This design was run with modified .lib files in place of the original ASAP7 PDK's. Gate delays, capacitances and power were changed (see the excerpt below), so these are not the results of the original ASAP7. The PDK's .lef, .gds and wire RC files are unchanged.

--- src/rtl/apb_req_arbiter_if.sv ---
// apb_req_arbiter_if: requester-side and APB-side signals of the two-port APB request arbiter.
// master = the arbiter (APB master), slave = requesters plus APB completer around it.
interface apb_req_arbiter_if;
  logic        req0, req1;
  logic        we0, we1;
  logic [2:0]  addr0, addr1;
  logic [31:0] wdata0, wdata1;
  logic        done0, done1;
  logic [31:0] rdata;
  logic        err;
  logic        PSEL, PENABLE, PWRITE;
  logic [2:0]  PADDR;
  logic [31:0] PWDATA;
  logic        PREADY, PSLVERR;
  logic [31:0] PRDATA;

  modport master (
    input  req0, req1, we0, we1, addr0, addr1, wdata0, wdata1,
    input  PREADY, PSLVERR, PRDATA,
    output done0, done1, rdata, err,
    output PSEL, PENABLE, PWRITE, PADDR, PWDATA
  );

  modport slave (
    output req0, req1, we0, we1, addr0, addr1, wdata0, wdata1,
    output PREADY, PSLVERR, PRDATA,
    input  done0, done1, rdata, err,
    input  PSEL, PENABLE, PWRITE, PADDR, PWDATA
  );
endinterface

--- src/rtl/apb_req_arbiter.sv ---
// apb_req_arbiter: round-robin arbitration of two level requesters onto one APB master port.
// Optional APB_TIMEOUT_EN bounds the ACCESS wait to TIMEOUT_CYCLES clocks (err=1, rdata=0).
module apb_req_arbiter #(
  parameter int TIMEOUT_CYCLES = 16
) (
  input  logic clk,
  input  logic rst_n,
  apb_req_arbiter_if.master bus
);
  localparam logic [1:0] S_IDLE   = 2'd0;
  localparam logic [1:0] S_SETUP  = 2'd1;
  localparam logic [1:0] S_ACCESS = 2'd2;

  logic [1:0]  r_state;
  logic        r_ptr;      // requester served last
  logic        r_win;      // requester owning the transfer in flight
  logic        r_psel, r_penable, r_pwrite;
  logic [2:0]  r_paddr;
  logic [31:0] r_pwdata, r_rdata;
  logic        r_err, r_done0, r_done1;

  logic        w_any, w_win, w_timeout, w_finish;

  assign w_any = bus.req0 | bus.req1;
  // Under contention the pointer decides; a lone request always wins.
  assign w_win = (bus.req0 & bus.req1) ? ~r_ptr : bus.req1;

`ifdef APB_TIMEOUT_EN
  localparam int CW = (TIMEOUT_CYCLES > 1) ? $clog2(TIMEOUT_CYCLES) : 1;
  logic [CW-1:0] r_cnt;

  assign w_timeout = (r_state == S_ACCESS) && !bus.PREADY &&
                     (r_cnt == CW'(TIMEOUT_CYCLES - 1));

  always_ff @(posedge clk or negedge rst_n) begin
    if (!rst_n)                                     r_cnt <= '0;
    else if (r_state == S_SETUP)                    r_cnt <= '0;
    else if (r_state == S_ACCESS && !bus.PREADY)    r_cnt <= r_cnt + 1'b1;
  end
`else
  assign w_timeout = 1'b0;
`endif

  assign w_finish = (r_state == S_ACCESS) && (bus.PREADY || w_timeout);

  always_ff @(posedge clk or negedge rst_n) begin
    if (!rst_n) begin
      r_state   <= S_IDLE;
      r_ptr     <= 1'b1;
      r_win     <= 1'b0;
      r_psel    <= 1'b0;
      r_penable <= 1'b0;
      r_pwrite  <= 1'b0;
      r_paddr   <= '0;
      r_pwdata  <= '0;
      r_rdata   <= '0;
      r_err     <= 1'b0;
      r_done0   <= 1'b0;
      r_done1   <= 1'b0;
    end else begin
      r_done0 <= 1'b0;
      r_done1 <= 1'b0;
      case (r_state)
        S_IDLE: begin
          if (w_any) begin
            r_win     <= w_win;
            r_pwrite  <= w_win ? bus.we1    : bus.we0;
            r_paddr   <= w_win ? bus.addr1  : bus.addr0;
            r_pwdata  <= w_win ? bus.wdata1 : bus.wdata0;
            r_psel    <= 1'b1;
            r_penable <= 1'b0;
            r_state   <= S_SETUP;
          end
        end
        S_SETUP: begin
          r_penable <= 1'b1;
          r_state   <= S_ACCESS;
        end
        S_ACCESS: begin
          if (w_finish) begin
            r_state   <= S_IDLE;
            r_psel    <= 1'b0;
            r_penable <= 1'b0;
            r_ptr     <= r_win;
            r_done0   <= ~r_win;
            r_done1   <= r_win;
            r_err     <= bus.PREADY ? bus.PSLVERR : 1'b1;
            // Timeout forces rdata to 0; a completed write leaves it untouched.
            if (!bus.PREADY)    r_rdata <= '0;
            else if (!r_pwrite) r_rdata <= bus.PRDATA;
          end
        end
        default: begin
          r_state   <= S_IDLE;
          r_psel    <= 1'b0;
          r_penable <= 1'b0;
        end
      endcase
    end
  end

  assign bus.PSEL    = r_psel;
  assign bus.PENABLE = r_penable;
  assign bus.PWRITE  = r_pwrite;
  assign bus.PADDR   = r_paddr;
  assign bus.PWDATA  = r_pwdata;
  assign bus.done0   = r_done0;
  assign bus.done1   = r_done1;
  assign bus.rdata   = r_rdata;
  assign bus.err     = r_err;
endmodule

--- src/flat_wrapper.sv ---
// flat-port wrapper written by rule: the top's interface ports become plain ports
module apb_req_arbiter_flat 
#(
  parameter int TIMEOUT_CYCLES = 16
)
  (clk, rst_n, bus_req0, bus_req1, bus_we0, bus_we1, bus_addr0, bus_addr1, bus_wdata0, bus_wdata1, bus_PREADY, bus_PSLVERR, bus_PRDATA, bus_done0, bus_done1, bus_rdata, bus_err, bus_PSEL, bus_PENABLE, bus_PWRITE, bus_PADDR, bus_PWDATA);
  apb_req_arbiter_if bus_i ();
  input  logic clk;
  input  logic rst_n;
  input wire logic [$bits(bus_i.req0)-1:0] bus_req0;
  input wire logic [$bits(bus_i.req1)-1:0] bus_req1;
  input wire logic [$bits(bus_i.we0)-1:0] bus_we0;
  input wire logic [$bits(bus_i.we1)-1:0] bus_we1;
  input wire logic [$bits(bus_i.addr0)-1:0] bus_addr0;
  input wire logic [$bits(bus_i.addr1)-1:0] bus_addr1;
  input wire logic [$bits(bus_i.wdata0)-1:0] bus_wdata0;
  input wire logic [$bits(bus_i.wdata1)-1:0] bus_wdata1;
  input wire logic [$bits(bus_i.PREADY)-1:0] bus_PREADY;
  input wire logic [$bits(bus_i.PSLVERR)-1:0] bus_PSLVERR;
  input wire logic [$bits(bus_i.PRDATA)-1:0] bus_PRDATA;
  output wire logic [$bits(bus_i.done0)-1:0] bus_done0;
  output wire logic [$bits(bus_i.done1)-1:0] bus_done1;
  output wire logic [$bits(bus_i.rdata)-1:0] bus_rdata;
  output wire logic [$bits(bus_i.err)-1:0] bus_err;
  output wire logic [$bits(bus_i.PSEL)-1:0] bus_PSEL;
  output wire logic [$bits(bus_i.PENABLE)-1:0] bus_PENABLE;
  output wire logic [$bits(bus_i.PWRITE)-1:0] bus_PWRITE;
  output wire logic [$bits(bus_i.PADDR)-1:0] bus_PADDR;
  output wire logic [$bits(bus_i.PWDATA)-1:0] bus_PWDATA;
  assign bus_i.req0 = bus_req0;
  assign bus_i.req1 = bus_req1;
  assign bus_i.we0 = bus_we0;
  assign bus_i.we1 = bus_we1;
  assign bus_i.addr0 = bus_addr0;
  assign bus_i.addr1 = bus_addr1;
  assign bus_i.wdata0 = bus_wdata0;
  assign bus_i.wdata1 = bus_wdata1;
  assign bus_i.PREADY = bus_PREADY;
  assign bus_i.PSLVERR = bus_PSLVERR;
  assign bus_i.PRDATA = bus_PRDATA;
  assign bus_done0 = bus_i.done0;
  assign bus_done1 = bus_i.done1;
  assign bus_rdata = bus_i.rdata;
  assign bus_err = bus_i.err;
  assign bus_PSEL = bus_i.PSEL;
  assign bus_PENABLE = bus_i.PENABLE;
  assign bus_PWRITE = bus_i.PWRITE;
  assign bus_PADDR = bus_i.PADDR;
  assign bus_PWDATA = bus_i.PWDATA;
  apb_req_arbiter #(.TIMEOUT_CYCLES(TIMEOUT_CYCLES)) u_core (.clk(clk), .rst_n(rst_n), .bus(bus_i));
endmodule
--- config.mk ---
export PLATFORM = asap7
export DESIGN_NAME = apb_req_arbiter_flat
export DESIGN_NICKNAME = d
export VERILOG_FILES = /design/src/rtl/apb_req_arbiter_if.sv /design/src/rtl/apb_req_arbiter.sv /design/src/flat_wrapper.sv
export SDC_FILE = /design/constraint.sdc
export NUM_CORES = 1
export LEC_CHECK = 0
export BUFFER_PORTS_ARGS = -buffer_cell BUFx4_ASAP7_75t_R
export CAP_MARGIN = 10
export CORE_MARGIN = 1
export CORE_UTILIZATION = 53
export CORNER = TC
export CTS_CLUSTER_DIAMETER = 25
export DETAILED_ROUTE_END_ITERATION = 12
export GPL_TIMING_DRIVEN = 0
export PLACE_DENSITY = 0.87
export SLEW_MARGIN = 20
export SYNTH_ARGS = -nofsm -noshare
export SYNTH_HDL_FRONTEND = slang
export SYNTH_SLANG_ARGS = --single-unit
export TC_NLDM_LIB_FILES = /design/modified/asap7sc7p5t_AO_RVT_TT_nldm_211120.lib /design/modified/asap7sc7p5t_INVBUF_RVT_TT_nldm_220122.lib /design/modified/asap7sc7p5t_OA_RVT_TT_nldm_211120.lib /design/modified/asap7sc7p5t_SIMPLE_RVT_TT_nldm_211120.lib /design/modified/asap7sc7p5t_SEQ_RVT_TT_nldm_220123.lib
export TNS_END_PERCENT = 50
--- constraint.sdc ---
# times in ps, capacitances in fF
create_clock -name clk -period 472 [get_ports clk]
set_input_delay 70.8 -clock clk [delete_from_list [all_inputs] [get_ports clk]]
set_output_delay 70.8 -clock clk [all_outputs]
set_load 1 [all_outputs]
--- asap7_excerpts/config.mk ---
# Some lines of asap7/config.mk
# A value set with ?= is a default, which the design's own settings replace.
export DONT_USE_CELLS          = *x1p*_ASAP7* *xp*_ASAP7*
export DONT_USE_CELLS          += SDF* ICG*
export IO_PLACER_H             ?= M4
export IO_PLACER_V             ?= M5
export PLACE_DENSITY ?= 0.60
export MIN_ROUTING_LAYER       ?= M2
export MIN_CLK_ROUTING_LAYER   ?= M4
export MAX_ROUTING_LAYER       ?= M7
--- asap7_excerpts/tech.lef ---
# Some lines of asap7/lef/asap7_tech_1x_201209.lef
LAYER M1
  TYPE ROUTING ;
  DIRECTION VERTICAL ;
  PITCH 0.036 ;
  WIDTH 0.018 ;
END M1
LAYER M2
  TYPE ROUTING ;
  DIRECTION HORIZONTAL ;
  WIDTH 0.018 ;
  PITCH 0.045 0.036 ;
END M2
LAYER M3
  TYPE ROUTING ;
  DIRECTION VERTICAL ;
  PITCH 0.036 ;
  WIDTH 0.018 ;
END M3
LAYER M4
  TYPE ROUTING ;
  DIRECTION HORIZONTAL ;
  PITCH 0.048 ;
  WIDTH 0.024 ;
END M4
LAYER M5
  TYPE ROUTING ;
  DIRECTION VERTICAL ;
  PITCH 0.048 ;
  WIDTH 0.024 ;
END M5
LAYER M6
  TYPE ROUTING ;
  DIRECTION HORIZONTAL ;
  PITCH 0.064 ;
  WIDTH 0.032 ;
END M6
LAYER M7
  TYPE ROUTING ;
  DIRECTION VERTICAL ;
  PITCH 0.064 ;
  WIDTH 0.032 ;
  TYPE ROUTING ;
  DIRECTION VERTICAL ;
END M7
# Some lines of asap7/lef/asap7sc7p5t_28_R_1x_220121a.lef
SITE asap7sc7p5t
  CLASS CORE ;
  SIZE 0.054 BY 0.270 ;
END asap7sc7p5t
--- asap7_excerpts/setRC.tcl ---
# Some lines of asap7/setRC.tcl
# Resistance in kohm and capacitance in fF, per um of wire. Final timing uses extracted values instead.
set_layer_rc -layer M2 -resistance 4.62311E-02 -capacitance 1.84542E-01
set_layer_rc -layer M3 -resistance 3.63251E-02 -capacitance 1.53955E-01
set_layer_rc -layer M4 -resistance 2.03083E-02 -capacitance 1.89434E-01
set_layer_rc -layer M5 -resistance 1.93005E-02 -capacitance 1.71593E-01
set_layer_rc -layer M6 -resistance 1.18619E-02 -capacitance 1.76146E-01
set_layer_rc -layer M7 -resistance 1.25311E-02 -capacitance 1.47030E-01
set_wire_rc -signal -resistance 3.23151E-02 -capacitance 1.73323E-01
set_wire_rc -clock -resistance 5.13971E-02 -capacitance 1.44549E-01
--- asap7_excerpts/modified/cells.lib ---
/* modified .lib (not the original values) */
/* Excerpt of the modified library that the flow read. It holds, for a selection of cell families,
   the type with the most total area after synthesis (run 1). It also covers part of the worst setup
   path after layout (run 1). Delay tables are given for some arcs of that path, cut to the rows and
   columns near its slews and loads. The other tables are samples, cut to their first index points.
   All files have the units and conditions of the first. Other cells, attributes and tables are
   omitted. */
/* /design/modified/asap7sc7p5t_AO_RVT_TT_nldm_211120.lib (modified) */
library (asap7sc7p5t_AO_RVT_TT_nldm_211120) {
  delay_model : table_lookup;
  capacitive_load_unit (1,ff);
  leakage_power_unit : "1pW";
  time_unit : "1ps";
  voltage_unit : "1V";
  nom_voltage : 0.7;
  lu_table_template (delay_template_7x7_x1) {
    variable_1 : input_net_transition;
    variable_2 : total_output_net_capacitance;
  }
  power_lut_template (power_template_7x7_x1) {
    variable_1 : input_transition_time;
    variable_2 : total_output_net_capacitance;
  }
  cell (AO21x1_ASAP7_75t_R) {
    area : 0.08748;
    leakage_power () {
      value : 121.333;
    }
    pin (Y) {
      direction : output;
      function : "(A1 * A2) + (B)";
      max_capacitance : 46.08;
      timing () {
        related_pin : "A1";
        timing_sense : positive_unate;
        timing_type : combinational;
        cell_rise (delay_template_7x7_x1) {
          index_1 ("5, 10");
          index_2 ("0.72, 1.44");
          values ( \
            "18.0065, 21.5407", \
            "19.203, 22.7355" \
          );
        }
      }
      internal_power () {
        related_pin : "B";
        when : "(!A1 * !A2)";
        rise_power (power_template_7x7_x1) {
          index_1 ("5, 10, 20");
          index_2 ("0.72, 1.44, 2.88");
          values ( \
            "0.0656968, 0.0683319, 0.0704893", \
            "0.0629928, 0.065479, 0.0677157", \
            "0.0603434, 0.0624388, 0.0652613" \
          );
        }
      }
    }
    pin (A1) {
      direction : input;
      capacitance : 0.533784;
      rise_capacitance : 0.533784;
      fall_capacitance : 0.52558;
    }
    pin (A2) {
      direction : input;
      capacitance : 0.547219;
      rise_capacitance : 0.547219;
      fall_capacitance : 0.546826;
    }
    pin (B) {
      direction : input;
      capacitance : 0.547908;
      rise_capacitance : 0.54193;
      fall_capacitance : 0.547908;
    }
  }
}
/* /design/modified/asap7sc7p5t_INVBUF_RVT_TT_nldm_220122.lib (modified) */
library (asap7sc7p5t_INVBUF_RVT_TT_nldm_211120) {
  lu_table_template (delay_template_7x7_x1) {
    variable_1 : input_net_transition;
    variable_2 : total_output_net_capacitance;
  }
  cell (BUFx2_ASAP7_75t_R) {
    area : 0.0729;
    leakage_power () {
      value : 260.574;
    }
    pin (Y) {
      direction : output;
      function : "A";
      max_capacitance : 92.16;
    }
    pin (A) {
      direction : input;
      capacitance : 0.523593;
      rise_capacitance : 0.523593;
      fall_capacitance : 0.523545;
    }
  }
  cell (BUFx4_ASAP7_75t_R) {
    area : 0.10206;
    pin (Y) {
      direction : output;
      function : "A";
      max_capacitance : 184.32;
      timing () {
        related_pin : "A";
        timing_sense : positive_unate;
        timing_type : combinational;
        cell_rise (delay_template_7x7_x1) {
          index_1 ("20, 40");
          index_2 ("2.88, 5.76, 11.52");
          values ( \
            "17.9658, 20.3269, 24.3651", \
            "22.0786, 24.44, 28.4966" \
          );
        }
      }
    }
    pin (A) {
      direction : input;
      capacitance : 0.527976;
      rise_capacitance : 0.527976;
      fall_capacitance : 0.527822;
    }
  }
  cell (INVx1_ASAP7_75t_R) {
    area : 0.04374;
    leakage_power () {
      value : 72.6455;
    }
    pin (Y) {
      direction : output;
      function : "!A";
      max_capacitance : 46.08;
    }
    pin (A) {
      direction : input;
      capacitance : 0.43395;
      rise_capacitance : 0.43395;
      fall_capacitance : 0.433753;
    }
  }
  cell (INVx2_ASAP7_75t_R) {
    area : 0.05832;
    pin (Y) {
      direction : output;
      function : "!A";
      max_capacitance : 92.16;
      timing () {
        related_pin : "A";
        timing_sense : negative_unate;
        timing_type : combinational;
        cell_rise (delay_template_7x7_x1) {
          index_1 ("10, 20, 40");
          index_2 ("1.44, 2.88");
          values ( \
            "9.35567, 12.6418", \
            "12.5099, 16.7457", \
            "16.8019, 22.6944" \
          );
        }
      }
    }
    pin (A) {
      direction : input;
      capacitance : 0.834967;
      rise_capacitance : 0.834967;
      fall_capacitance : 0.834127;
    }
  }
}
/* /design/modified/asap7sc7p5t_OA_RVT_TT_nldm_211120.lib (modified) */
library (asap7sc7p5t_OA_RVT_TT_nldm_211120) {
  lu_table_template (delay_template_7x7_x1) {
    variable_1 : input_net_transition;
    variable_2 : total_output_net_capacitance;
  }
  power_lut_template (power_template_7x7_x1) {
    variable_1 : input_transition_time;
    variable_2 : total_output_net_capacitance;
  }
  cell (OA22x2_ASAP7_75t_R) {
    area : 0.1458;
    leakage_power () {
      value : 215.641;
    }
    pin (Y) {
      direction : output;
      function : "(A1 * B1) + (A1 * B2) + (A2 * B1) + (A2 * B2)";
      max_capacitance : 92.16;
      timing () {
        related_pin : "A1";
        timing_sense : positive_unate;
        timing_type : combinational;
        cell_rise (delay_template_7x7_x1) {
          index_1 ("5, 10");
          index_2 ("1.44, 2.88");
          values ( \
            "21.1923, 24.7519", \
            "22.6314, 26.1795" \
          );
        }
      }
      internal_power () {
        related_pin : "B2";
        when : "(!A1 * A2 * !B1)";
        rise_power (power_template_7x7_x1) {
          index_1 ("5, 10, 20");
          index_2 ("1.44, 2.88, 5.76");
          values ( \
            "0.198985, 0.208668, 0.218647", \
            "0.194993, 0.204311, 0.214461", \
            "0.188751, 0.195632, 0.205571" \
          );
        }
      }
    }
    pin (A1) {
      direction : input;
      capacitance : 0.454205;
      rise_capacitance : 0.448679;
      fall_capacitance : 0.454205;
    }
    pin (A2) {
      direction : input;
      capacitance : 0.486266;
      rise_capacitance : 0.486266;
      fall_capacitance : 0.48578;
    }
    pin (B1) {
      direction : input;
      capacitance : 0.415126;
      rise_capacitance : 0.41506;
      fall_capacitance : 0.415126;
    }
    pin (B2) {
      direction : input;
      capacitance : 0.460367;
      rise_capacitance : 0.460367;
      fall_capacitance : 0.454725;
    }
  }
}
/* /design/modified/asap7sc7p5t_SIMPLE_RVT_TT_nldm_211120.lib (modified) */
library (asap7sc7p5t_SIMPLE_RVT_TT_nldm_211120) {
  lu_table_template (delay_template_7x7_x1) {
    variable_1 : input_net_transition;
    variable_2 : total_output_net_capacitance;
  }
  cell (AND2x2_ASAP7_75t_R) {
    area : 0.08748;
    leakage_power () {
      value : 163.267;
    }
    pin (Y) {
      direction : output;
      function : "(A * B)";
      max_capacitance : 92.16;
      timing () {
        related_pin : "A";
        timing_sense : positive_unate;
        timing_type : combinational;
        cell_rise (delay_template_7x7_x1) {
          index_1 ("5, 10, 20");
          index_2 ("1.44, 2.88");
          values ( \
            "17.267, 20.451", \
            "18.3433, 21.5178", \
            "20.3947, 23.5637" \
          );
        }
      }
    }
    pin (A) {
      direction : input;
      capacitance : 0.352828;
      rise_capacitance : 0.352828;
      fall_capacitance : 0.343175;
    }
    pin (B) {
      direction : input;
      capacitance : 0.384215;
      rise_capacitance : 0.383998;
      fall_capacitance : 0.384215;
    }
  }
  cell (NOR2x1_ASAP7_75t_R) {
    area : 0.08748;
    leakage_power () {
      value : 90.2691;
    }
    pin (Y) {
      direction : output;
      function : "(!A * !B)";
      max_capacitance : 46.08;
      timing () {
        related_pin : "A";
        timing_sense : negative_unate;
        timing_type : combinational;
        cell_rise (delay_template_7x7_x1) {
          index_1 ("5, 10");
          index_2 ("0.72, 1.44, 2.88");
          values ( \
            "7.31197, 9.52236, 13.8769", \
            "8.49657, 10.7244, 15.1015" \
          );
        }
      }
    }
    pin (A) {
      direction : input;
      capacitance : 0.710966;
      rise_capacitance : 0.684258;
      fall_capacitance : 0.710966;
    }
    pin (B) {
      direction : input;
      capacitance : 0.722198;
      rise_capacitance : 0.722198;
      fall_capacitance : 0.720444;
    }
  }
  cell (OR3x1_ASAP7_75t_R) {
    area : 0.08748;
    leakage_power () {
      value : 197.573;
    }
    pin (Y) {
      direction : output;
      function : "(A) + (B) + (C)";
      max_capacitance : 46.08;
      timing () {
        related_pin : "A";
        timing_sense : positive_unate;
        timing_type : combinational;
        cell_rise (delay_template_7x7_x1) {
          index_1 ("5, 10, 20");
          index_2 ("0.72, 1.44");
          values ( \
            "8.38196, 10.3099", \
            "9.43765, 11.362", \
            "11.2489, 13.1779" \
          );
        }
      }
    }
    pin (A) {
      direction : input;
      capacitance : 0.496868;
      rise_capacitance : 0.496868;
      fall_capacitance : 0.495106;
    }
    pin (B) {
      direction : input;
      capacitance : 0.464572;
      rise_capacitance : 0.455064;
      fall_capacitance : 0.464572;
    }
    pin (C) {
      direction : input;
      capacitance : 0.464812;
      rise_capacitance : 0.454417;
      fall_capacitance : 0.464812;
    }
  }
  cell (TIEHIx1_ASAP7_75t_R) {
    area : 0.04374;
    leakage_power () {
      value : 1.30648;
    }
    pin (H) {
      direction : output;
      function : "1";
    }
  }
}
/* /design/modified/asap7sc7p5t_SEQ_RVT_TT_nldm_220123.lib (modified) */
library (asap7sc7p5t_SEQ_RVT_TT_nldm_220123) {
  lu_table_template (delay_template_7x7) {
    variable_1 : input_net_transition;
    variable_2 : total_output_net_capacitance;
  }
  power_lut_template (passive_power_template_7x1) {
    variable_1 : input_transition_time;
  }
  cell (DFFASRHQNx1_ASAP7_75t_R) {
    area : 0.37908;
    leakage_power () {
      value : 378.007;
    }
    pin (QN) {
      direction : output;
      function : "IQN";
      max_capacitance : 46.08;
      timing () {
        related_pin : "CLK";
        timing_sense : non_unate;
        timing_type : rising_edge;
        cell_fall (delay_template_7x7) {
          index_1 ("20, 40");
          index_2 ("1.44, 2.88, 5.76");
          values ( \
            "60.0561, 68.6909, 81.4508", \
            "65.4378, 74.0752, 86.8389" \
          );
        }
      }
    }
    pin (CLK) {
      direction : input;
      capacitance : 0.36569;
      rise_capacitance : 0.36569;
      fall_capacitance : 0.364266;
      internal_power () {
        when : "(!D * !RESETN * !SETN * !QN)";
        rise_power (passive_power_template_7x1) {
          index_1 ("5, 10");
          values ( \
            "0.269684, 0.266749" \
          );
        }
      }
    }
    pin (D) {
      direction : input;
      capacitance : 0.443726;
      rise_capacitance : 0.443726;
      fall_capacitance : 0.441416;
    }
    pin (RESETN) {
      direction : input;
      capacitance : 0.584434;
      rise_capacitance : 0.584434;
      fall_capacitance : 0.582486;
    }
    pin (SETN) {
      direction : input;
      capacitance : 0.852766;
      rise_capacitance : 0.85102;
      fall_capacitance : 0.852766;
    }
    ff (IQN,IQNN) {
      clear : "!SETN";
      clocked_on : "CLK";
      next_state : "!D";
      preset : "!RESETN";
    }
  }
}
(results with the modified .lib)
* Word-level counts from Yosys, hierarchy flattened
Cells that the tools add are included.
Operators by class: equality and inequality tests 5, multiplexer cells 19, bitwise logic cells 5, reduce and logical (&&, ||, !) cells 7
Operators with widths (number):
- two-way mux 32 bit | 3
- two-way mux 1 bit | 10
- case mux 1 bit (3 select lines) | 2
- case mux 2 bit (3 select lines) | 1
- AND reduction 2 bit | 3
- AND reduction 3 bit | 2
- two-way mux 2 bit | 2
- != test 2 x 1 -> 1 bit, second input constant | 2
- two-way mux 3 bit | 1
- inverter 1 bit | 3
- equality test 2 x 1 -> 1 bit, second input constant | 1
- equality test 2 bit, second input constant | 1
- zero test 2 bit | 1
- != test 2 bit, second input constant | 1
- bitwise AND 1 bit | 1
- logical AND 1 bit | 1
- bitwise OR 1 bit | 1
Storage, ports and cells: bits in registers 77, input bits 110, output and inout port bits 73, logic and storage cells 48

* Logic depth before layout (Yosys ltp)
Gate-level depths: netlist (run 1).
depth in word-level cells 4, depth in mapped cells 6

* Least setup slack after synthesis (run 1)
Ideal clock, no wire load.
path type in2reg, start point in bus_req0, end point reg u_core.r_pwdata[28], in the netlist u_core.bus.PWDATA[28], library setup time 17.7 ps, data arrival time 175.1 ps, slack 279.2 ps, cell stages on the path 6, buffers on the path 2, cells stage by stage INVx1 OA21x2 BUFx2 BUFx2 AO21x1 OA22x2
On the way: cells in the longest elaborated chain, start to end 3
Ends and longest elaborated chain:
- from (decl) | RTL line flat_wrapper.sv:10 | input wire logic [$bits(bus_i.req0)-1:0] bus_req0;
- bitwise AND 1 bit | RTL line apb_req_arbiter.sv:26 | assign w_win = (bus.req0 & bus.req1) ? ~r_ptr : bus.req1;
- two-way mux 1 bit | RTL line apb_req_arbiter.sv:26
- two-way mux 32 bit | RTL line apb_req_arbiter.sv:69 | r_pwdata <= w_win ? bus.wdata1 : bus.wdata0;
- to (signal assigned) | RTL line apb_req_arbiter.sv:69
- to (decl) | RTL line apb_req_arbiter.sv:19 | logic [31:0] r_pwdata, r_rdata;
Several ways; a longest one is shown, not always the timed one. A chain may end at the register's enable or synchronous reset.

* Cells and area after synthesis (run 1), for the excerpt's cell types
Cells by type:
- DFFASRHQNx1 | number 76, area 28.810 um^2
- AO21x1 | number 72, area 6.299 um^2
- OA22x2 | number 36, area 5.249 um^2
- AND2x2 | number 39, area 3.412 um^2
- INVx1 | number 75, area 3.280 um^2
- NOR2x1 | number 33, area 2.887 um^2
- BUFx2 | number 16, area 1.166 um^2
- OR3x1 | number 2, area 0.175 um^2
- INVx2 | number 2, area 0.117 um^2
- TIEHIx1 | number 1, area 0.044 um^2
- types not in the excerpt (6) | number 13, area 1.268 um^2
- total | number 365, area 52.707 um^2

* Cell delays on the worst setup path of the routed design (run 1)
Loads are pin plus wire capacitance. Wire resistance can move a delay away from a plain table lookup.
Start of the path: path type reg2out, launch clock arrival 36.0 ps
Arcs:
- DFFASRHQNx1 | timing arc CLK -> QN, edges rise -> fall, wire delay to the input 0.0 ps, input transition 20.9 ps, output load 3.12 fF, cell delay 69.9 ps, output arrival 105.9 ps
- INVx2 | timing arc A -> Y, edges fall -> rise, wire delay to the input 0.2 ps, input transition 38.2 ps, output load 2.14 fF, cell delay 19.1 ps, output arrival 125.2 ps
- BUFx4 | timing arc A -> Y, edges rise -> rise, wire delay to the input 0.1 ps, input transition 22.0 ps, output load 1.43 fF, cell delay 17.2 ps, output arrival 142.5 ps
End of the path: data arrival time 142.7 ps, required time 401.2 ps, slack 258.5 ps

(results with the modified .lib)
==> reports/results.ini, run 1 <==
[clock_network]
cts_tree = built
cts.htree.levels = 3
cts_hold_repair.buffers = 0
cts_made_buffers = 9
root_buffer = BUFx2
clkLatencyLatePin_ps = 36
clk_pin_slew_ps = 21
cts.repair.resized = 0
clkSinkCount = 76
cts_setup_buffers = 0
cts.path.max_buffers = 2

[floorplanning]
die_h_um = 12.0
core_area_um2 = 96.6
io_pins = 183
die_w_um = 12.0
start_util_pct = 54.6
die-area_um2 = 143
rows = 36

[logic_synthesis]
synthSimpleGateAreaFrac_pct = 12.8
synthAdderAreaFrac_pct = 0
synth_compound_area_share_pct = 23.0
yosysSeqAreaShare_pct = 54.7
yosys_warnings = 1
yosysTopAreaCellShare_pct = 54.7
ys_ff_latch = 76
synthDistinctLibCells = 16
synth_area_um2 = 52.7
yosys.area.top_type = DFFASRHQNx1
synth-xor-area-share_pct = 0
ys_top_cells_by_area = DFFASRHQNx1, AO21x1, OA22x2
avgSynthCellArea_um2 = 0.144
synth_comb_area_leader = compound AO/OA/AOI/OAI gates
syn_inst = 365

[sta]
fin_crit_ps = 213
timing.fmax_ghz = 4.68
hold_violations = 0
fin_ws_ps = 259
tightest_slew_ps = 141
finalSetupTns_ps = 0
fin_skew_ps = 3.05
setup_viol = 0
slew_headroom_pct = 55.9
rsz0062_at_grt = false
drv_slew = 0
fin_crit_sh_pct = 45.2

[min_path]
hold_path.class = input pin to async pin

[placement]
portBuffers = 182
post-place-ws_ps = 251
place.gp.congestion = 0.555
hpwl_um = 1000

[grt]
grt-ovfl-total = 0
grt_pass1_wl_um = 2010
grt_max_degree = 77
grt_pass1_vias = 4280
grtUsageTotal_pct = 10.7

[setup_path]
cp.arrival_ps = 143
max_stage_delay_ps = 70
crit_chain = INVx2 -> BUFx4
required_ps = 401
worstPathMaxFanout = 5
critPathSlowestCell = DFFASRHQNx1
r2r_cells = 5
r2r_slack_ps = 265
reg2reg_to = u_core.bus.PWDATA[4]$_DFFE_PN0P_
crit_family = flip-flops
worstSetupPathType = flip-flop to output pin
cp_num_buf_inv = 2
start_kind = flip-flop
reg2reg_from = u_core.r_state[1]$_DFFE_PN0P_
critPathCaptureType = output pin

[finish]
area_growth_pct = 48.4
diodes = 0
multi_input_comb_area_um2 = 18.9
fill_cells = 511
regArea_um2 = 28.8
fin_nets = 743
drive_gt1_share_pct = 46.6
fin_util_pct = 81.0

[power_and_ir_drop]
power.share.clock_pct = 9.9
pwr-share-comb_pct = 49.2
internal-power_uw = 625
switching_share_pct = 31.6
power_leakage_nw = 86.2
power_switching_uw = 289
power_density_mw_per_mm2 = 11700
seqPwrFrac_pct = 40.9
ir_worst_vdd_mv = 4.37

[routing]
wl_m3_um = 544
wl_m2_um = 393
drc_errors = 0
drt_first_pass_iters = 2
drtIter0Drc = 64
wire_per_inst_um = 1.77
ant_nets = 0
finalWirelength_um = 1250
vias_per_cell = 5.96
via_count = 4235
dr_wl_m4_um = 204

[outcome]
outcome = finished, final reports clean

[job]
maxCapViolations = 0

power by group through the flow:
| stage | clock network (mW) | logic, mW | registers (mW) |
|---|---|---|---|
| 2_1_floorplan | 0 | 0.277 | 0.375 |
| 4_1_cts | 0.0917 | 0.453 | 0.375 |
| 5_1_grt | 0.0968 | 0.475 | 0.380 |
| 3_5_place_dp | 0 | 0.451 | 0.380 |
| 6_report | 0.0908 | 0.450 | 0.374 |
| 3_3_place_gp | 0 | 0.444 | 0.378 |
registers in the layout, indices dropped and copies added, names as in the netlist:
name               cells
u_core.bus.done1       1
u_core.bus.done0       1
u_core.r_ptr           1
u_core.bus.PADDR       3
u_core.bus.PWDATA     32
u_core.bus.err         1
u_core.bus.PWRITE      1
u_core.r_win           1
u_core.bus.PSEL        1
u_core.bus.rdata      32
u_core.r_state         2
routing by layer:
metal | global-route usage [%] | share of wire, % | vias up
M7 | 0 | 0 | -
M2 | 21.2 | 31 | 2154
M4 | 7.18 | 16 | 103
M6 | 0 | 0 | 0
M5 | 6.49 | 8.9 | 2
M3 | 18.8 | 43 | 362
M1 | - | - | 1614
kinds of logic (layout without fill, tap and decap cells):
| kind of cell | Yosys count | count (layout) |
|---|---|---|
| AO/OA/AOI/OAI | 113 | 113 |
| buffers and inverters | 98 | 296 |
| AND/OR/NAND/NOR | 77 | 77 |
| flip-flops | 76 | 76 |
| other | 1 | 76 |
final cells by class:
class	instances	area share (%)
inverter	77	4.34
buffer	21	2.05
clock buffer	12	1.62
clock inverter	4	0.391
tap	72	2.68
sequential	76	36.8
timing repair buffer	182	23.7
multi-input combinational	190	24.1
tie	76	4.25
synth_stat cells (all sizes together):
| master | instances |
|---|---|
| AND3 | 2 |
| NOR2 | 33 |
| BUF | 21 |
| OAI21 | 2 |
| AOI21 | 1 |
| DFFASRHQN | 76 |
| TIEHI | 1 |
| AND4 | 1 |
| AND2 | 39 |
| OA22 | 36 |
| OA21 | 2 |
| AO21 | 72 |
| INV | 77 |
| OR3 | 2 |
layout by cell type, fill, tap and decap left out, types with 2 or more instances in the layout:
| cell | n |
|---|---|
| DFFASRHQNx1 | 76 |
| INVx4 | 3 |
| OA21x2 | 2 |
| NOR2x1 | 33 |
| BUFx6f | 2 |
| OA22x2 | 36 |
| TIEHIx1 | 76 |
| OAI21x1 | 2 |
| BUFx4 | 182 |
| AND2x2 | 39 |
| AND3x1 | 2 |
| BUFx2 | 25 |
| OR3x1 | 2 |
| AO21x1 | 72 |
| BUFx3 | 5 |
| INVx1 | 76 |
| INVx2 | 2 |
worst max-delay path by stage:
stage | start | to | cells past startpoint | slack [ps]
5_1_grt | u_core.r_state[1]$_DFFE_PN0P_ | bus_PENABLE | 2 | 249
4_1_cts | u_core.r_state[1]$_DFFE_PN0P_ | bus_PENABLE | 2 | 257
3_5_place_dp | bus_req0 | u_core.bus.PWDATA[5]$_DFFE_PN0P_ | 7 | 251
2_1_floorplan | bus_req0 | u_core.bus.PWDATA[28]$_DFFE_PN0P_ | 6 | 279
6_report | u_core.r_state[1]$_DFFE_PN0P_ | bus_PENABLE | 2 | 259
3_3_place_gp | bus_req0 | u_core.bus.PWDATA[24]$_DFFE_PN0P_ | 7 | 254
metrics by stage:
stage | hold slack, ps | std cells | total power [mW] | area, um^2
finish | 30.6 | 710 | 0.915 | 78.2
global route | 32.9 | 710 | 0.952 | 78.2
CTS | 42.6 | 710 | 0.920 | 78.2
detailed placement | 54.2 | 694 | 0.831 | 76.7
global placement | 54.0 | 694 | 0.822 | 76.7
floorplan | 45.5 | 440 | 0.652 | 56.0
No activity file was read; power rests on OpenSTA's default activity.
==> inputs of run 2 (changes only) <==
--- a/config.mk
+++ b/config.mk
@@ -8,12 +8,12 @@
 export BUFFER_PORTS_ARGS = -buffer_cell BUFx4_ASAP7_75t_R
 export CAP_MARGIN = 10
 export CORE_MARGIN = 1
-export CORE_UTILIZATION = 53
+export CORE_UTILIZATION = 44
 export CORNER = TC
 export CTS_CLUSTER_DIAMETER = 25
 export DETAILED_ROUTE_END_ITERATION = 12
 export GPL_TIMING_DRIVEN = 0
-export PLACE_DENSITY = 0.87
+export PLACE_DENSITY = 0.78
 export SLEW_MARGIN = 20
 export SYNTH_ARGS = -nofsm -noshare
 export SYNTH_HDL_FRONTEND = slang
==> constraint.sdc (replaced) <==
# times in ps, capacitances in fF
create_clock -name clk -period 180 [get_ports clk]
set_input_delay 27 -clock clk [delete_from_list [all_inputs] [get_ports clk]]
set_output_delay 27 -clock clk [all_outputs]
set_load 1 [all_outputs]
(results with the modified .lib)
==> run 2 against run 1 <==
Effect of this change:
- the flow now finishes with violations (negative setup slack)
- total power increased to 2.8 times the previous value
- cell count increased by 3.2%
- sequential cell count unchanged
- count of clock-buffer cells in the layout decreased by 2
- critical path depth increased by 3
- first-iteration DRC count increased by 73%
- clock power increased by 140%
==> reports/results.ini, run 2 (synthesis results as in run 1) <==
[outcome]
outcome = finished with violations
failed_checks = negative setup slack

[floorplanning]
start_util_pct = 44.7
die-area_um2 = 168
core_area_um2 = 118
io_pins = 183
die_h_um = 12.9
rows = 40
die_w_um = 12.9

[sta]
fin_crit_ps = 181
drv_slew = 0
fin_ws_ps = -1.11
fin_crit_sh_pct = 101
fin_skew_ps = 1.78
hold_violations = 0
timing.fmax_ghz = 5.52
setup_viol = 8
slew_headroom_pct = 62.4
rsz0062_at_grt = true
tightest_slew_ps = 120

[setup_path]
reg2reg_from = u_core.r_ptr$_DFFE_PN1P_
cp.arrival_ps = 201
critPathCaptureType = flip-flop
worstSetupPathType = flip-flop to flip-flop
required_ps = 200
cp-startpoint = u_core.r_ptr$_DFFE_PN1P_
start_kind = flip-flop
worstPathMaxFanout = 10

[routing]
via_count = 4305
wl_m2_um = 435
dr_wl_m4_um = 229
drt_first_pass_iters = 4
finalWirelength_um = 1360
vias_per_cell = 5.87
drtIter0Drc = 111
wl_m3_um = 608
ant_nets = 0
drc_errors = 0
wire_per_inst_um = 1.85

[min_path]
hold_path.class = input pin to async pin

[clock_network]
cts_tree = built
clkSinkCount = 76
cts.htree.levels = 3
cts_made_buffers = 9
clkLatencyLatePin_ps = 36
cts.path.max_buffers = 2
root_buffer = BUFx4
clk_pin_slew_ps = 12

[placement]
hpwl_um = 1030
place.gp.congestion = 0.553
portBuffers = 182
dp.cells = 702
place_area_um2 = 77.0

[grt]
grt_pass1_vias = 4325
grt-ovfl-total = 0
grt_max_degree = 77
grt_pass1_wl_um = 2100
grtUsageTotal_pct = 9.86

[power_and_ir_drop]
power_density_mw_per_mm2 = 30900
power_leakage_nw = 98.8
ir_worst_vdd_mv = 15.5
finalPower_mw = 2.53

[finish]
diodes = 0
final_cells = 733
final_cell_mix = BUFx4, INVx1, DFFASRHQNx1, TIEHIx1, AO21x1
drive_gt1_share_pct = 47.8
fin_nets = 759
fin_area_um2 = 81.8
final_common_cell = BUFx4
area_growth_pct = 55.2

[job]
maxCapViolations = 0

==> run 2: per-layer routing <==
metal  global-route usage (%)  part of all wire, %  vias up
M7                          0                    0        -
M4                       6.56                   17       93
M3                       18.1                   45      340
M1                          -                    -     1645
M6                          0                    0        0
M2                       20.0                   32     2225
M5                       4.62                  6.3        2
==> run 2: stage by stage <==
step	setup TNS [ps]	util, %	hold WS (ps)	worst slack, ps
6_report	-3.30	69.4	5.33	-1.11
5_1_grt	-209	69.4	8.85	-5.84
4_1_cts	-3.10	67.5	0.131	-1.29
3_5_place_dp	-1079	65.3	40.9	-19.8
3_3_place_gp	-950	65.3	41.8	-18.2
2_1_floorplan	-49.3	-	1.67	-2.29
==> run 2: area by class of cell <==
class	instances	area, um^2
fill	632	36.0
sequential	76	28.8
timing repair buffer	198	20.3
multi-input combinational	190	19.0
inverter	77	3.48
tie	76	3.32
buffer	21	3.28
tap	80	2.33
clock buffer	10	1.06
clock inverter	5	0.277
==> run 2: report_power, final <==
group / internal (mW) / switching, mW / leakage, nW / total, mW
logic: 0.767 / 0.558 / 78.1 / 1.32
clock network: 0.0782 / 0.141 / 2.77 / 0.219
registers: 0.889 / 0.0949 / 17.9 / 0.984
total: 1.73 / 0.794 / 98.8 / 2.53
==> run 2: worst max-delay path, cell delays in order, from the launching register on <==
cell,delay [ps]
DFFASRHQNx1,56
OA21x2,24
BUFx2,19
BUFx2,22
AO21x1,23
OA22x2,20
==> run 2: timing repair <==
item | 4_1_cts | 5_1_grt
gates resized for setup | 16 | 37
hold buffers | 0 | 1
gates cloned | 0 | 5
endpoints found under the hold margin | 0 | 1
setup endpoints to repair | 71 | 69
setup buffers | 7 | 3
pin swaps | 1 | 10
==> run 2: path summary, 6_finish.rpt <==
kind / end / slack, ps / depth (start not counted)
worst max-delay path: u_core.bus.PWDATA[25]$_DFFE_PN0P_ / -1 / 5
worst min-delay path: u_core.bus.rdata[16]$_DFFE_PN0P_ / 5 / 2
worst max register to register: u_core.bus.PWDATA[25]$_DFFE_PN0P_ / -1 / 5
worst min register to register: u_core.bus.done1$_DFF_PN0_ / 57 / 1
max in group asynchronous: u_core.r_ptr$_DFFE_PN1P_ / 111 / 2
min in group clk: u_core.bus.rdata[22]$_DFFE_PN0P_ / 11 / 2
==> inputs of run 3 (changes only) <==
==> constraint.sdc (replaced) <==
# times in ps, capacitances in fF
create_clock -name clk -period 180 [get_ports clk]
set_input_delay 0 -clock clk [delete_from_list [all_inputs] [get_ports clk]]
set_output_delay 0 -clock clk [all_outputs]
set_load 1 [all_outputs]
(results with the modified .lib)
==> run 3 against run 2 <==
Effect of this change:
- cell count up 10%
- clock power about the same
- die area unchanged
- hold slack worse by 3.8 ps
- wire length up 7.9%
- critical path type unchanged
- largest power group unchanged
- non-clock buffer count up 73
- largest cell class is now buffers
- the run still ends with negative setup slack unresolved
==> reports/results.ini, run 3 (synthesis results as in run 1) <==
[outcome]
outcome = finished with violations
failed_checks = negative setup slack

[sta]
hold_violations = 0
setup_viol = 11
fin_skew_ps = 1.84
fin_crit_sh_pct = 101
tightest_slew_ps = 189
fin_ws_ps = -1.45
slew_headroom_pct = 41.0
fin_crit_ps = 181
timing.fmax_ghz = 5.51
rsz0062_at_grt = true
drv_slew = 0

[power_and_ir_drop]
pwr-share-comb_pct = 52.9
power_leakage_nw = 108
seqPwrFrac_pct = 38.5
power.share.clock_pct = 8.6
internal-power_mw = 1.75
ir_worst_vdd_mv = 16.0
switching_share_pct = 31.7
power_switching_uw = 814
power_density_mw_per_mm2 = 29400
finalPower_mw = 2.57

[routing]
finalWirelength_um = 1470
via_count = 4725
drc_errors = 0
drtIter0Drc = 104
wire_per_inst_um = 1.82
ant_nets = 0
vias_per_cell = 5.86
drt_first_pass_iters = 2

[floorplanning]
die_w_um = 12.9
io_pins = 183
core_area_um2 = 118
die-area_um2 = 168
start_util_pct = 44.7
rows = 40
die_h_um = 12.9

[setup_path]
start_kind = flip-flop
r2r_slack_ps = -1
reg2reg_from = u_core.r_state[0]$_DFFE_PN0P_
cp.arrival_ps = 200
max_stage_delay_ps = 58
worstPathMaxFanout = 10
reg2reg_to = u_core.bus.rdata[10]$_DFFE_PN0P_
critPathCaptureType = flip-flop
crit_chain = BUFx3 -> BUFx3 -> AND4x1 -> BUFx6f -> BUFx6f -> AO21x1
critPathSlowestCell = DFFASRHQNx1
crit_family = flip-flops
r2r_cells = 6
worstSetupPathType = flip-flop to flip-flop
required_ps = 199
cp_num_buf_inv = 4

[clock_network]
root_buffer = BUFx4
cts_tree = built
cts_made_buffers = 9
cts.path.max_buffers = 2
clkSinkCount = 76
clkLatencyLatePin_ps = 36
cts.htree.levels = 3
clk_pin_slew_ps = 13

[finish]
final_common_cell = BUFx4
fin_util_pct = 74.1
diodes = 0
final_cells = 806
fill_cells = 572
final_cell_mix = BUFx4, BUFx2, INVx1, DFFASRHQNx1, TIEHIx1
area_growth_pct = 65.6
fin_area_um2 = 87.3
drive_gt1_share_pct = 53.3
fin_nets = 832

[placement]
place.gp.congestion = 0.553
hpwl_um = 1030
place_area_um2 = 77.0
dp.cells = 702
portBuffers = 182

[min_path]
min_path_cells = 3
hold_path.class = input pin to flip-flop
hp-start = bus_wdata0[10]
hold-path-endpoint = u_core.bus.PWDATA[10]$_DFFE_PN0P_

[job]
maxCapViolations = 0

[grt]
grtUsageTotal_pct = 10.6
grt_max_degree = 76
grt-ovfl-total = 0
grt_pass1_wl_um = 2270
grt_pass1_vias = 4778

[run 3: changes by cell type in the layout (fill, tap and decap cells not counted), sizes merged]
cell  delta
BUF     +73
[run 3: cell type report]
class | instances | area, um^2 | share of cell area (%)
buffer | 21 | 3.28 | 3.76
clock buffer | 10 | 1.06 | 1.22
clock inverter | 5 | 0.277 | 0.317
inverter | 77 | 3.48 | 3.99
multi-input combinational | 190 | 19.1 | 21.9
sequential | 76 | 28.8 | 33.0
tap | 80 | 2.33 | 2.67
tie | 76 | 3.32 | 3.81
timing repair buffer | 271 | 25.6 | 29.3
[run 3: how the worst max path moves through the flow]
stage / from / cells after the start / endpoint
floorplan: u_core.r_state[1]$_DFFE_PN0P_ / 6 / u_core.r_win$_DFFE_PN0P_
global placement: u_core.r_state[0]$_DFFE_PN0P_ / 5 / u_core.bus.PWDATA[25]$_DFFE_PN0P_
detailed placement: u_core.r_state[0]$_DFFE_PN0P_ / 5 / u_core.bus.PWDATA[22]$_DFFE_PN0P_
CTS: u_core.r_state[0]$_DFFE_PN0P_ / 6 / u_core.bus.PWDATA[26]$_DFFE_PN0P_
global route: u_core.r_state[1]$_DFFE_PN0P_ / 6 / u_core.bus.PWDATA[4]$_DFFE_PN0P_
finish: u_core.r_state[0]$_DFFE_PN0P_ / 6 / u_core.bus.rdata[10]$_DFFE_PN0P_
[run 3: worst min-delay path, stage by stage]
cell    delay, ps
BUFx4          13
AND2x2         16
OA22x2         22
[run 3: timing repair]
| action | in CTS | in global routing |
|---|---|---|
| pin swaps | 1 | 8 |
| gates cloned | 0 | 5 |
| gates resized for setup | 16 | 39 |
| hold buffers | 72 | 2 |
| setup endpoints to repair | 71 | 69 |
| hold endpoints to repair | 111 | 2 |
| setup buffers | 7 | 3 |
[run 3: through the flow]
step	setup TNS (ps)	hold slack, ps	setup WS [ps]
after detailed placement	-1079	13.9	-19.8
final	-6.37	1.51	-1.45
after floorplan	-49.3	-25.3	-2.29
after global placement	-950	14.8	-18.2
after CTS	-3.10	0.913	-1.29
after global routing	-217	0.0720	-5.84
[run 3: routing by layer]
metal / vias to the layer above / routed length, um / track usage, % / part of all wire (%)
M1: 1791 / - / - / -
M2: 2451 / 464 / 21.2 / 32
M3: 387 / 682 / 20.5 / 47
M4: 96 / 241 / 6.41 / 16
M5: 0 / 77 / 4.42 / 5.3
M6: 0 / 0 / 0 / 0
M7: - / 0 / 0 / 0
[run 3: power by group through the flow]
stage               combinational (mW)  clock (mW)  sequential (mW)
finish                            1.36       0.220            0.988
global route                      1.43       0.237             1.00
CTS                               1.28       0.224            0.985
detailed placement                1.19           0            0.998
global placement                  1.17           0            0.993
floorplan                        0.732           0            0.983
